<file path="src/rtl/rfarb_pkg.sv">
// Shared types and sizing helpers for the register-file write arbiter.
package rfarb_pkg;

    localparam int unsigned RFARB_W = 8;
    localparam int unsigned RFARB_D = 3;

    typedef logic [RFARB_D-1:0] reg_addr_t;
    typedef logic [RFARB_W-1:0] word_t;

    typedef struct packed {
        reg_addr_t addr;
        word_t     data;
    } wr_req_t;

    // Counter width able to hold 0..maxwait.
    function automatic int unsigned cnt_width(int unsigned maxwait);
        return (maxwait < 1) ? 1 : $clog2(maxwait + 1);
    endfunction

endpackage

</file>
<file path="src/rtl/rr_arbiter.sv">
// Combinational round-robin arbiter: the search starts one past ptr_i and wraps modulo N.
module rr_arbiter #(
    parameter int unsigned N = 3,
    localparam int unsigned PW = (N > 1) ? $clog2(N) : 1
) (
    input  logic [N-1:0]  valid_i,
    input  logic [PW-1:0] ptr_i,
    output logic [N-1:0]  grant_o,
    output logic [PW-1:0] idx_o,
    output logic          any_o
);

    logic [PW-1:0] cand;

    always_comb begin
        grant_o = '0;
        idx_o   = '0;
        any_o   = 1'b0;
        cand    = '0;
        // k runs 1..N so the last candidate examined is ptr_i itself.
        for (int unsigned k = 1; k <= N; k++) begin
            cand = PW'((32'(ptr_i) + k) % N);
            if (!any_o && valid_i[cand]) begin
                any_o       = 1'b1;
                grant_o[cand] = 1'b1;
                idx_o       = cand;
            end
        end
    end

endmodule

</file>
<file path="src/rtl/regfile_wr_arbiter.sv">
// Register-file write-port arbiter: round-robin grant, registered write, starvation flags.
// Optional write-in-flight forwarding is enabled by defining RFARB_FWD_EN.
module regfile_wr_arbiter
    import rfarb_pkg::*;
#(
    parameter int unsigned W       = RFARB_W,
    parameter int unsigned D       = RFARB_D,
    parameter int unsigned NREQ    = 3,
    parameter int unsigned MAXWAIT = 7
) (
    input  logic              CLK,
    input  logic              Reset_n,
    input  logic [NREQ-1:0]   ReqValid,
    input  logic [NREQ*D-1:0] ReqAddr,
    input  logic [NREQ*W-1:0] ReqData,
    output logic [NREQ-1:0]   ReqReady,
    output logic              WriteReg,
    output logic [D-1:0]      WReg,
    output logic [W-1:0]      WriteValue,
    output logic [NREQ-1:0]   Starve,
    input  logic [D-1:0]      RdAddr1,
    input  logic [D-1:0]      RdAddr2,
    output logic              FwdHit1,
    output logic              FwdHit2,
    output logic [W-1:0]      FwdVal1,
    output logic [W-1:0]      FwdVal2
);

    localparam int unsigned PW = $clog2(NREQ);
    localparam int unsigned CW = cnt_width(MAXWAIT);

    typedef struct packed {
        logic [D-1:0] addr;
        logic [W-1:0] data;
    } wr_t;

    logic [NREQ-1:0] grant;
    logic [PW-1:0]   win_idx;
    logic            any_grant;
    logic [PW-1:0]   ptr_q, ptr_d;
    wr_t             sel;
    logic            wen_q;
    wr_t             wr_q, wr_d;
    logic [CW-1:0]   cnt_q [NREQ];
    logic [CW-1:0]   cnt_d [NREQ];

    rr_arbiter #(
        .N (NREQ)
    ) u_rr_arbiter (
        .valid_i (ReqValid),
        .ptr_i   (ptr_q),
        .grant_o (grant),
        .idx_o   (win_idx),
        .any_o   (any_grant)
    );

    // Reset gates the grant so no handshake completes while the block is held in reset.
    assign ReqReady = Reset_n ? grant : '0;

    always_comb begin
        sel.addr = ReqAddr[int'(win_idx)*D +: D];
        sel.data = ReqData[int'(win_idx)*W +: W];
        ptr_d    = any_grant ? win_idx : ptr_q;
        wr_d     = any_grant ? sel : wr_q;
        for (int i = 0; i < NREQ; i++) begin
            if (ReqValid[i] && !grant[i]) begin
                cnt_d[i] = (cnt_q[i] == CW'(MAXWAIT)) ? cnt_q[i] : cnt_q[i] + 1'b1;
            end else begin
                cnt_d[i] = '0;
            end
        end
    end

    always_ff @(posedge CLK or negedge Reset_n) begin
        if (!Reset_n) begin
            ptr_q <= PW'(NREQ - 1);
            wen_q <= 1'b0;
            wr_q  <= '0;
            for (int i = 0; i < NREQ; i++) begin
                cnt_q[i] <= '0;
            end
        end else begin
            ptr_q <= ptr_d;
            wen_q <= any_grant;
            wr_q  <= wr_d;
            for (int i = 0; i < NREQ; i++) begin
                cnt_q[i] <= cnt_d[i];
            end
        end
    end

    always_comb begin
        for (int i = 0; i < NREQ; i++) begin
            Starve[i] = (cnt_q[i] == CW'(MAXWAIT));
        end
    end

    assign WriteReg   = wen_q;
    assign WReg       = wr_q.addr;
    assign WriteValue = wr_q.data;

`ifdef RFARB_FWD_EN
    assign FwdHit1 = wen_q && (wr_q.addr == RdAddr1);
    assign FwdHit2 = wen_q && (wr_q.addr == RdAddr2);
    assign FwdVal1 = FwdHit1 ? wr_q.data : '0;
    assign FwdVal2 = FwdHit2 ? wr_q.data : '0;
`else
    logic unused_rd;
    assign unused_rd = ^{RdAddr1, RdAddr2};
    assign FwdHit1   = 1'b0;
    assign FwdHit2   = 1'b0;
    assign FwdVal1   = '0;
    assign FwdVal2   = '0;
`endif

endmodule

</file>
<file path="config.mk">
export PLATFORM = ihp-sg13g2
export DESIGN_NAME = regfile_wr_arbiter
export DESIGN_NICKNAME = d
export VERILOG_FILES = /design/src/rtl/rfarb_pkg.sv /design/src/rtl/rr_arbiter.sv /design/src/rtl/regfile_wr_arbiter.sv
export SDC_FILE = /design/constraint.sdc
export NUM_CORES = 1
export LEC_CHECK = 0
export BUFFER_PORTS_ARGS = -buffer_cell sg13g2_buf_2
export CAP_MARGIN = 20
export CORE_MARGIN = 35
export CORE_UTILIZATION = 30
export DETAILED_ROUTE_END_ITERATION = 12
export GPL_TIMING_DRIVEN = 0
export MAX_ROUTING_LAYER = Metal4
export SLEW_MARGIN = 25
export SYNTH_ARGS = -nofsm -noshare
export SYNTH_HDL_FRONTEND = slang
export SYNTH_SLANG_ARGS = --single-unit
</file>
<file path="constraint.sdc">
create_clock -name CLK -period 2.1 [get_ports CLK]
set_clock_uncertainty 0.1 [all_clocks]
set_input_delay 0.105 -clock CLK [delete_from_list [all_inputs] [get_ports CLK]]
set_output_delay 0.105 -clock CLK [all_outputs]
set_load 0.02 [all_outputs]
</file>
# Word level (Yosys, flattened, before mapping)
# Cells that the tools add are included.
totals:
  regBits: 23
  latch_bits: 0
  ram_bits: 0
  mem_bits_ro: 0
  in_bits: 44
  output_inout_bits: 36
  word_cells: 74
  memories: 0
op_classes:
  add_sub_neg: 6
  multipliers: 1
  div_mod_pow: 3
  order_cmp: 6
  eq_ne: 6
  shift: 2
  muxes: 28
  n_bitwise: 2
  reduce_logical: 13
op_table:
  columns: ["op", "n"]
  rows:
  - ["32-bit by 2-bit modulo with 32-bit output, second input constant", 3]
  - ["3-bit 2-to-1 mux", 10]
  - ["24-bit by 6-bit indexed part select with 8-bit output", 1]
  - ["3-bit by 1-bit adder with 3-bit output, second input constant", 3]
  - ["3-bit equality test, second input constant", 3]
  - ["2-bit by 3-bit < comparator with 1-bit output, second input constant", 3]
  - ["1-bit 2-to-1 mux", 9]
  - ["9-bit by 5-bit indexed part select with 3-bit output", 1]
  - ["1-bit logical AND", 8]
  - ["2-bit by 2-bit adder with 3-bit output, second input constant", 2]
  - ["1-bit binary-select mux with 2-bit select", 3]
  - ["1-bit demux with 2-bit select", 3]
  - ["2-bit by 1-bit greater-or-equal comparator with 1-bit output, second input constant", 3]
  - ["2-bit 2-to-1 mux", 3]
  - ["2-bit != test, second input constant", 3]
  - ["3-bit OR", 2]
  - ["1-bit zero test", 5]
  - ["2-bit by 2-bit multiplier with 4-bit output, second input constant", 1]
  - ["2-bit by 1-bit adder with 3-bit output, second input constant", 1]

# Depth between registers and ports, before layout
# Gate-level depths: netlist of the first run.
logic_depth:
  word_depth: 14
  ltp_mapped: 5
  depth_no_buf: 4

# By module
# Synthesis of the first run repeated with hierarchy kept, for this count alone.
unflattened:
  cells_unflattened: 156
  hier_area_um2: 2380.1
modules_own_cells:
  columns: ["mod", "n_inst", "cells_per_inst", "area_per_inst_um2", "seq_area_each_um2"]
  rows:
  - ["regfile_wr_arbiter", 1, 140, 2245.8, 1126.7]
  - ["rr_arbiter", 1, 16, 134.3, 0.0]

# Least setup slack after synthesis of the first run
# OpenSTA, ideal clock, no wires.
synth_path:
  path_type: "register to output"
  startpoint: "register ptr_q[0]"
  endpoint: "output port ReqReady[1]"
  t_arrival_ns: 0.838
  t_required_ns: 1.895
  slack_ns: 1.057
  stages_incl_launch_ff: 5
  path_buffers: 1
  path_cell_list: "dfrbpq_1 and2_1 a221oi_1 buf_2 and2_1"
synth_via:
  elab_chain_cells: 12
  elab_cells_between_ends: 39
  cone_classes: "add/sub (3); div (3); order compare (6); mux (18); bitwise (2); reduce/logical (7)"
synth_rtl:
  columns: ["element", "line", "rtl"]
  rows:
  - ["from (decl)", "regfile_wr_arbiter.sv:40", "logic [PW-1:0] ptr_q, ptr_d;"]
  - ["from (signal assigned)", "regfile_wr_arbiter.sv:76", "ptr_q <= PW'(NREQ - 1);"]
  - ["from (signal assigned)", "regfile_wr_arbiter.sv:83", "ptr_q <= ptr_d;"]
  - ["2-bit by 1-bit adder with 3-bit output", "rr_arbiter.sv:22", "cand = PW'((32'(ptr_i) + k) % N);"]
  - ["32-bit by 2-bit modulo with 32-bit output", "rr_arbiter.sv:22", null]
  - ["2-bit by 3-bit < comparator with 1-bit output (implied by the code) (tied with other cells)", "rr_arbiter.sv:25", "grant_o[cand] = 1'b1;"]
  - ["1-bit logical AND (implied by the code) / 1-bit 2-to-1 mux (equally long branches)", "rr_arbiter.sv:25, rr_arbiter.sv:23", null]
  - ["1-bit 2-to-1 mux (on tied branches)", "rr_arbiter.sv:25, rr_arbiter.sv:23", null]
  - ["1-bit demux with 2-bit select / 1-bit zero test (equally long branches)", "rr_arbiter.sv:25, rr_arbiter.sv:23", null]
  - ["3-bit 2-to-1 mux / 1-bit logical AND (equally long branches)", "rr_arbiter.sv:23", "if (!any_o && valid_i[cand]) begin"]
  - ["3-bit OR (no source line) / 1-bit 2-to-1 mux (equally long branches)", null, null]
  - ["3-bit 2-to-1 mux / 1-bit zero test (equally long branches)", "rr_arbiter.sv:23", null]
  - ["3-bit OR (no source line) / 1-bit logical AND (equally long branches)", null, null]
  - ["3-bit 2-to-1 mux *", "rr_arbiter.sv:23", null]
  - ["3-bit 2-to-1 mux *", "regfile_wr_arbiter.sv:58", "assign ReqReady = Reset_n ? grant : '0;"]
  - ["to (decl)", "regfile_wr_arbiter.sv:16", "output logic [NREQ-1:0] ReqReady,"]
# Every way passes the cells marked *; elsewhere a longest branch is shown, timed or not. The select of a mux whose other input is x is not followed.

# Worst setup path after layout of the first run
# Same ends and word-level chain as after synthesis.

==> reports/qor.csv, run 1 <==
metric,value,unit
die_width,156,um
power.net_switching,222,uW
post-cts-setup-buffers,0,
final-max-slew-violation-count,0,
vdd_drop_max,2.06,mV
synth.distinct_cells,19,
worst_hold_slack,8.83,ps
initialDrtViolationCount,56,
grt-ovfl-total,0,
dpl.hpwl,5.94,mm
synthesis.area_per_instance,14.6,sq um
finish.utilization,42.1,%
tritoncts,built,
capturing_element_type_of_the_critical_path,output pin,
place.detailed.instances,235,
grt_pass1_wl,9.73,mm
fmaxAchievable,616,MHz
fin_nets,286,
regToRegEndpoint,WriteValue[0]$_DFFE_PN0P_,
antennaDiodeCount,0,
detail-route-antenna-nets,0,
dpl_worst_slack,684,ps
fraction_of_final_layout_cells_with_drive_strength_greater_than_1,25.3,%
ys_ff_latch,23,
core_region_area,7150,sq um
post_synth_instance_area,2220,sq um
worst_setup_path_endpoint,ReqReady[1],
drc,0,
layout.cells.non_filler,241,
drv.max_cap_violation_count,0,
cell_internal_pwr,814,uW
path_clk_slew,40,ps
number_of_instances_in_the_synthesized_netlist,152,
clockBufferDepth,2,
stdcell_area,3000,sq um
seq_area_frac_synth,50.7,%
required,1890,ps
placement.cell_area,2930,sq um
power.density,345,nW/um^2
yosys-top-cells-count,"sg13g2_nand3_1, sg13g2_buf_1, sg13g2_dfrbpq_1",
reg2reg_depth,6,
routed_wirelength,6.79,mm
setup-violations-final,0,
worstHoldPathType,input pin to flop,
first_global_vias,1290,
cts_num_sinks,23,
ys_warn_count,1,
worst-endpoint-arrival,1420,ps
area_delta_synth_final,35.1,%
grt_usage,5.27,%
drt_pass1_iterations,4,
pin_slew_with_the_least_headroom_to_its_limit,341,ps
synth.top_cell.area_share,50.7,%
setup_repair_after_global_routing_missed_its_margin,no,
initial_utilization,31.1,%
tritoncts.num_buffers,5,
fin_crit,1620,ps
synth_area_leader_cell,sg13g2_dfrbpq_1,
critical_path.reg2reg.startpoint,ptr_q[0]$_DFFE_PN0P_,
finalWeightedCongestion,0.644,
worstSetupStartpointType,flop,
critical_path.cell_chain,and2_1 -> a221oi_1 -> buf_2 -> buf_1 -> and2_1 -> buf_2,
clkLatencyLatePin,190,ps
route.vias.total,1214,
ys_dominant_reg_cell,sg13g2_dfrbpq_1,
yosys-top-cells-area,"sg13g2_dfrbpq_1, sg13g2_nand3_1, sg13g2_buf_1",
static-leakage-power,268,nW
numPortBuffers,55,
synthMostInstantiatedCell,sg13g2_nand3_1,
sequential_power_share,64.4,%
timing.reg2reg.setup_slack,720,ps
floorplan.die.height,156,um
slowest_stage,sg13g2_a221oi_1,
p_clk_share,17.2,%
timing.final.crit_share,77.4,%
n_tap_cell,0,
core.rowCount,22,
io-pin-count,80,
route.detailed.vias_per_inst,5.04,
h-tree-depth,2,
antenna_found_initial,0,
dieArea,24400,sq um
critical_path_peak_fanout,8,
wl_per_cell,28.2,um
worst_slew_margin_rel,86.4,%
fanout_violations,0,
max_stage_delay,320,ps
timing_hold_violations_final,0,
critical_path_launch_point,ptr_q[0]$_DFFE_PN0P_,
cts_root_buf,sg13g2_buf_4,
run_status,finished clean,
switching_share,21.4,%
cts_repair_resize_count,0,
power.combinational.fraction,18.4,%
fin_ws,475,ps
grt_max_degree,9,
ctsHoldBuffers,0,
post-layout-total-power,1.04,mW
fin_setup_tns,0,ps
type_of_the_setup_path_with_the_least_slack,flop to output pin,
==> flip-flops by register name, summed over array words and instances (netlist names) <==
name        cells
cnt_q           9
ptr_q           2
WReg            3
WriteValue      8
WriteReg        1
==> power groups by stage <==
stage / clock network (mW) / registers, mW / logic, mW
detailed placement: 0 / 0.675 / 0.190
global placement: 0 / 0.673 / 0.182
CTS: 0.186 / 0.667 / 0.191
floorplan: 0 / 0.690 / 0.0836
global route: 0.200 / 0.671 / 0.212
finish: 0.178 / 0.667 / 0.190
==> worst max-delay path, delay by kind of cell, from the launching register on <==
| kind | cells | cell delay (ps) |
|---|---|---|
| AO/OA/AOI/OAI | 1 | 320 |
| buffers and inverters | 3 | 460 |
| flip-flops | 1 | 230 |
| AND/OR/NAND/NOR | 2 | 230 |
==> cells by family (layout without fill, tap and decap cells) <==
logic type      count (synthesis)  in the layout  synth area share [%]
simple gates                   81             81                  32.5
buf+inv                        32            104                  9.87
flops                          23             23                  50.7
compound gates                 15             15                  6.69
other cells                     1             18                 0.326
==> area by class of cell <==
| cell class | count | area, sq um |
|---|---|---|
| Clock inverter | 1 | 5.44 |
| Tie cell | 18 | 131 |
| Sequential cell | 23 | 1130 |
| Inverter | 8 | 43.5 |
| Multi-Input combinational cell | 96 | 871 |
| Buffer | 24 | 176 |
| Timing Repair Buffer | 66 | 579 |
| Fill cell | 472 | 4140 |
| Clock buffer | 5 | 72.6 |
==> layer usage <==
metal	GRT usage (%)	wire length, um
Metal2	9.81	3860
Metal3	5.85	2920
Metal4	0	4
Metal5	-	0
==> cells in the final DEF, fill, tap and decap left out, drive strengths merged, types with 2 or more instances in the layout <==
cell type  synthesis  routed
buf               24      95
nand3             26      26
dfrbpq            23      23
nand2             22      22
tielo              1      18
nand4             12      12
inv                8       9
a21oi              8       8
nor2               7       7
and2               4       4
nand3b             4       4
o21ai              4       4
or2                3       3
a21o               2       2
==> how the worst min path moves through the flow <==
stage	start	to	cells past startpoint
floorplan	Reset_n	WReg[0]$_DFFE_PN0P_	0
global placement	cnt_q[8]$_DFFE_PN0P_	cnt_q[8]$_DFFE_PN0P_	2
detailed placement	cnt_q[2]$_DFFE_PN0P_	cnt_q[2]$_DFFE_PN0P_	2
global route	ReqData[9]	WriteValue[1]$_DFFE_PN0P_	3
CTS	ReqData[15]	WriteValue[7]$_DFFE_PN0P_	3
finish	ReqData[15]	WriteValue[7]$_DFFE_PN0P_	3
(Power assumes the default switching activity.)
==> run 2: changes to the inputs <==
Settings changed: ABC_AREA set to 1.
Clock period 2.1 ns to 1.6 ns, I/O delays scaled along.
==> reports/qor.csv, run 2 <==
metric,value,unit
drt-metal2-wl,4.00,mm
dpl.hpwl,6.70,mm
synthMostInstantiatedCell,sg13g2_inv_1,
regToRegEndpoint,WReg[2]$_DFFE_PN0P_,
drv.max_cap_violation_count,0,
worst_hold_path.num_cells,3,
endpoint_worst_hold,cnt_q[4]$_DFFE_PN0P_,
post_synth_instance_area,2670,sq um
tritoncts,built,
grt-ovfl-total,0,
yosys-top-cells-count,"sg13g2_inv_1, sg13g2_nand3_1, sg13g2_nand2_1",
timing.final.crit_share,92.4,%
metal4RoutedLength,18,um
n_tap_cell,0,
setup-violations-final,0,
dr.max_layer_used,Metal4,
worst_hold_slack,19.5,ps
grt_usage,5.54,%
critical_path_peak_fanout,8,
worst-endpoint-arrival,1450,ps
drt_pass1_iterations,4,
type_of_the_setup_path_with_the_least_slack,flop to flop,
fraction_of_final_layout_cells_with_drive_strength_greater_than_1,30.5,%
cts_root_buf,sg13g2_buf_4,
finalWeightedCongestion,0.716,
detailroute.wirelength.metal3,3.99,mm
worstSetupStartpointType,flop,
slowest_stage,sg13g2_dfrbpq_1,
dieArea,27000,sq um
reg2reg_depth,13,
clkLatencyLatePin,190,ps
first_global_vias,1621,
largest_register_ff_count,9,
power.density,752,nW/um^2
initialDrtViolationCount,51,
timing.reg2reg.setup_slack,120,ps
setup_repair_after_global_routing_missed_its_margin,no,
fmaxAchievable,676,MHz
routed_wirelength,8.01,mm
clockBufferDepth,2,
ys_warn_count,1,
area_delta_synth_final,38.0,%
grt_pass1_wl,11.6,mm
core.rowCount,24,
synth_area_leader_cell,sg13g2_dfrbpq_1,
min-delay-start,ReqValid[1],
antenna_found_initial,0,
tritoncts.num_buffers,5,
grt_max_degree,9,
route.detailed.vias_per_inst,4.74,
final-max-slew-violation-count,0,
core_region_area,8530,sq um
worst_slew_margin_rel,89.0,%
fin_crit,1480,ps
cpMostUsedCell,sg13g2_nand2_2,
path_clk_slew,50,ps
synthesis.area_per_instance,12.9,sq um
max_stage_delay,200,ps
layout.filler_cells,554,
initial_utilization,31.3,%
yosys-top-cells-area,"sg13g2_dfrbpq_1, sg13g2_nand3_1, sg13g2_inv_1",
final_common_cell,sg13g2_buf_2,
critical_path.cell_chain,buf_8 -> nand2_2 -> nor2_1 -> nor2_2 -> nand2_2 -> nand2_2 -> nor2_1 -> nor2_1 -> nand2_2 -> buf_2 -> buf_1 -> a22oi_1 -> nand2_1,
pin_slew_with_the_least_headroom_to_its_limit,276,ps
ys_ff_latch,23,
drc,0,
numPortBuffers,55,
run_status,finished clean,
seq_area_frac_synth,42.2,%
largest-register,cnt_q,
h-tree-depth,2,
vdd_drop_max,5.00,mV
die_width,164,um
fin_nets,356,
critical_path.reg2reg.startpoint,ptr_q[1]$_DFFE_PN1P_,
worstHoldPathType,input pin to flop,
io-pin-count,80,
floorplan.die.height,164,um
required,1570,ps
synth.distinct_cells,20,
final_cell_mix,"sg13g2_buf_2, sg13g2_inv_1, sg13g2_buf_1, sg13g2_nand3_1, sg13g2_nand2_1",
cts_num_sinks,23,
capturing_element_type_of_the_critical_path,flop,
ys_dominant_reg_cell,sg13g2_dfrbpq_1,
timing_hold_violations_final,0,
route.vias.total,1475,
fanout_violations,0,
synth.top_cell.area_share,42.2,%
static-leakage-power,320,nW
antennaDiodeCount,0,
wl_per_cell,25.7,um
post-layout-total-power,2.77,mW
number_of_instances_in_the_synthesized_netlist,207,
detail-route-antenna-nets,0,
[run 2: logic make-up after synthesis]
group	after synthesis	share of synthesized area [%]
other cells	1	0.272
simple gates	92	30.2
buf+inv	64	16.5
compound gates	23	8.62
flops	23	42.2
xor+xnor	4	2.18
[run 2: power by group]
group	internal (mW)	total [mW]	switching (mW)
Combinational	0.538	1.31	0.773
Clock	0.117	0.250	0.132
Sequential	1.12	1.21	0.0915
[run 2: per-layer routing]
| layer | GRT usage, % | vias to the layer above |
|---|---|---|
| Metal1 | - | 836 |
| Metal3 | 7.28 | 4 |
| Metal4 | 0 | 0 |
| Metal5 | - | - |
| Metal2 | 8.87 | 635 |
[run 2: through the flow]
stage               cell area [sq um]  utilization, %  TNS (ps)  setup WS, ps  instances
floorplan                        2790               -         0           424        224
global placement                 3290            38.6         0           247        279
detailed placement               3370            39.5      -283         -49.4        290
CTS                              3650            42.7         0          26.1        308
global route                     3680            43.2         0          2.66        311
finish                           3680            43.2         0           121        311
[run 2: how the worst max path moves through the flow]
stage          cells past startpoint  slack [ps]                 start                         to
2_1_floorplan                     11         420  ptr_q[0]$_DFFE_PN0P_        WReg[0]$_DFFE_PN0P_
3_3_place_gp                       9         250  ptr_q[0]$_DFFE_PN0P_        WReg[1]$_DFFE_PN0P_
3_5_place_dp                      12         -50  ptr_q[0]$_DFFE_PN0P_        WReg[0]$_DFFE_PN0P_
4_1_cts                           10          30  ptr_q[0]$_DFFE_PN0P_                ReqReady[2]
5_1_grt                           13           3  ptr_q[1]$_DFFE_PN1P_  WriteValue[5]$_DFFE_PN0P_
6_report                          13         120  ptr_q[1]$_DFFE_PN1P_        WReg[2]$_DFFE_PN0P_
[run 2: final cells by class]
class                           instances  area (sq um)  share of cell area, %
Inverter                               39           216                   5.86
Timing Repair Buffer                   81           802                   21.8
Multi-Input combinational cell        119          1100                   29.9
Clock buffer                            5          72.6                   1.97
Clock inverter                          1          5.44                  0.148
Buffer                                 25           227                   6.16
Sequential cell                        23          1130                   30.6
Tie cell                               18           131                   3.55
[run 2: timing repair]
item | in CTS | in global routing
setup buffers | 0 | 3
endpoints found under the hold margin | 14 | 0
endpoints found under the setup margin | 7 | 10
gates resized for setup | 1 | 6
pin swaps | 0 | 1
gates cloned | 0 | 0
hold buffers | 12 | 0
[run 2: critical path, delay by kind of cell, from the launching register on]
kind	cells	cell delay, ps
compound gates	1	100
buf+inv	3	380
flops	1	200
simple gates	9	590
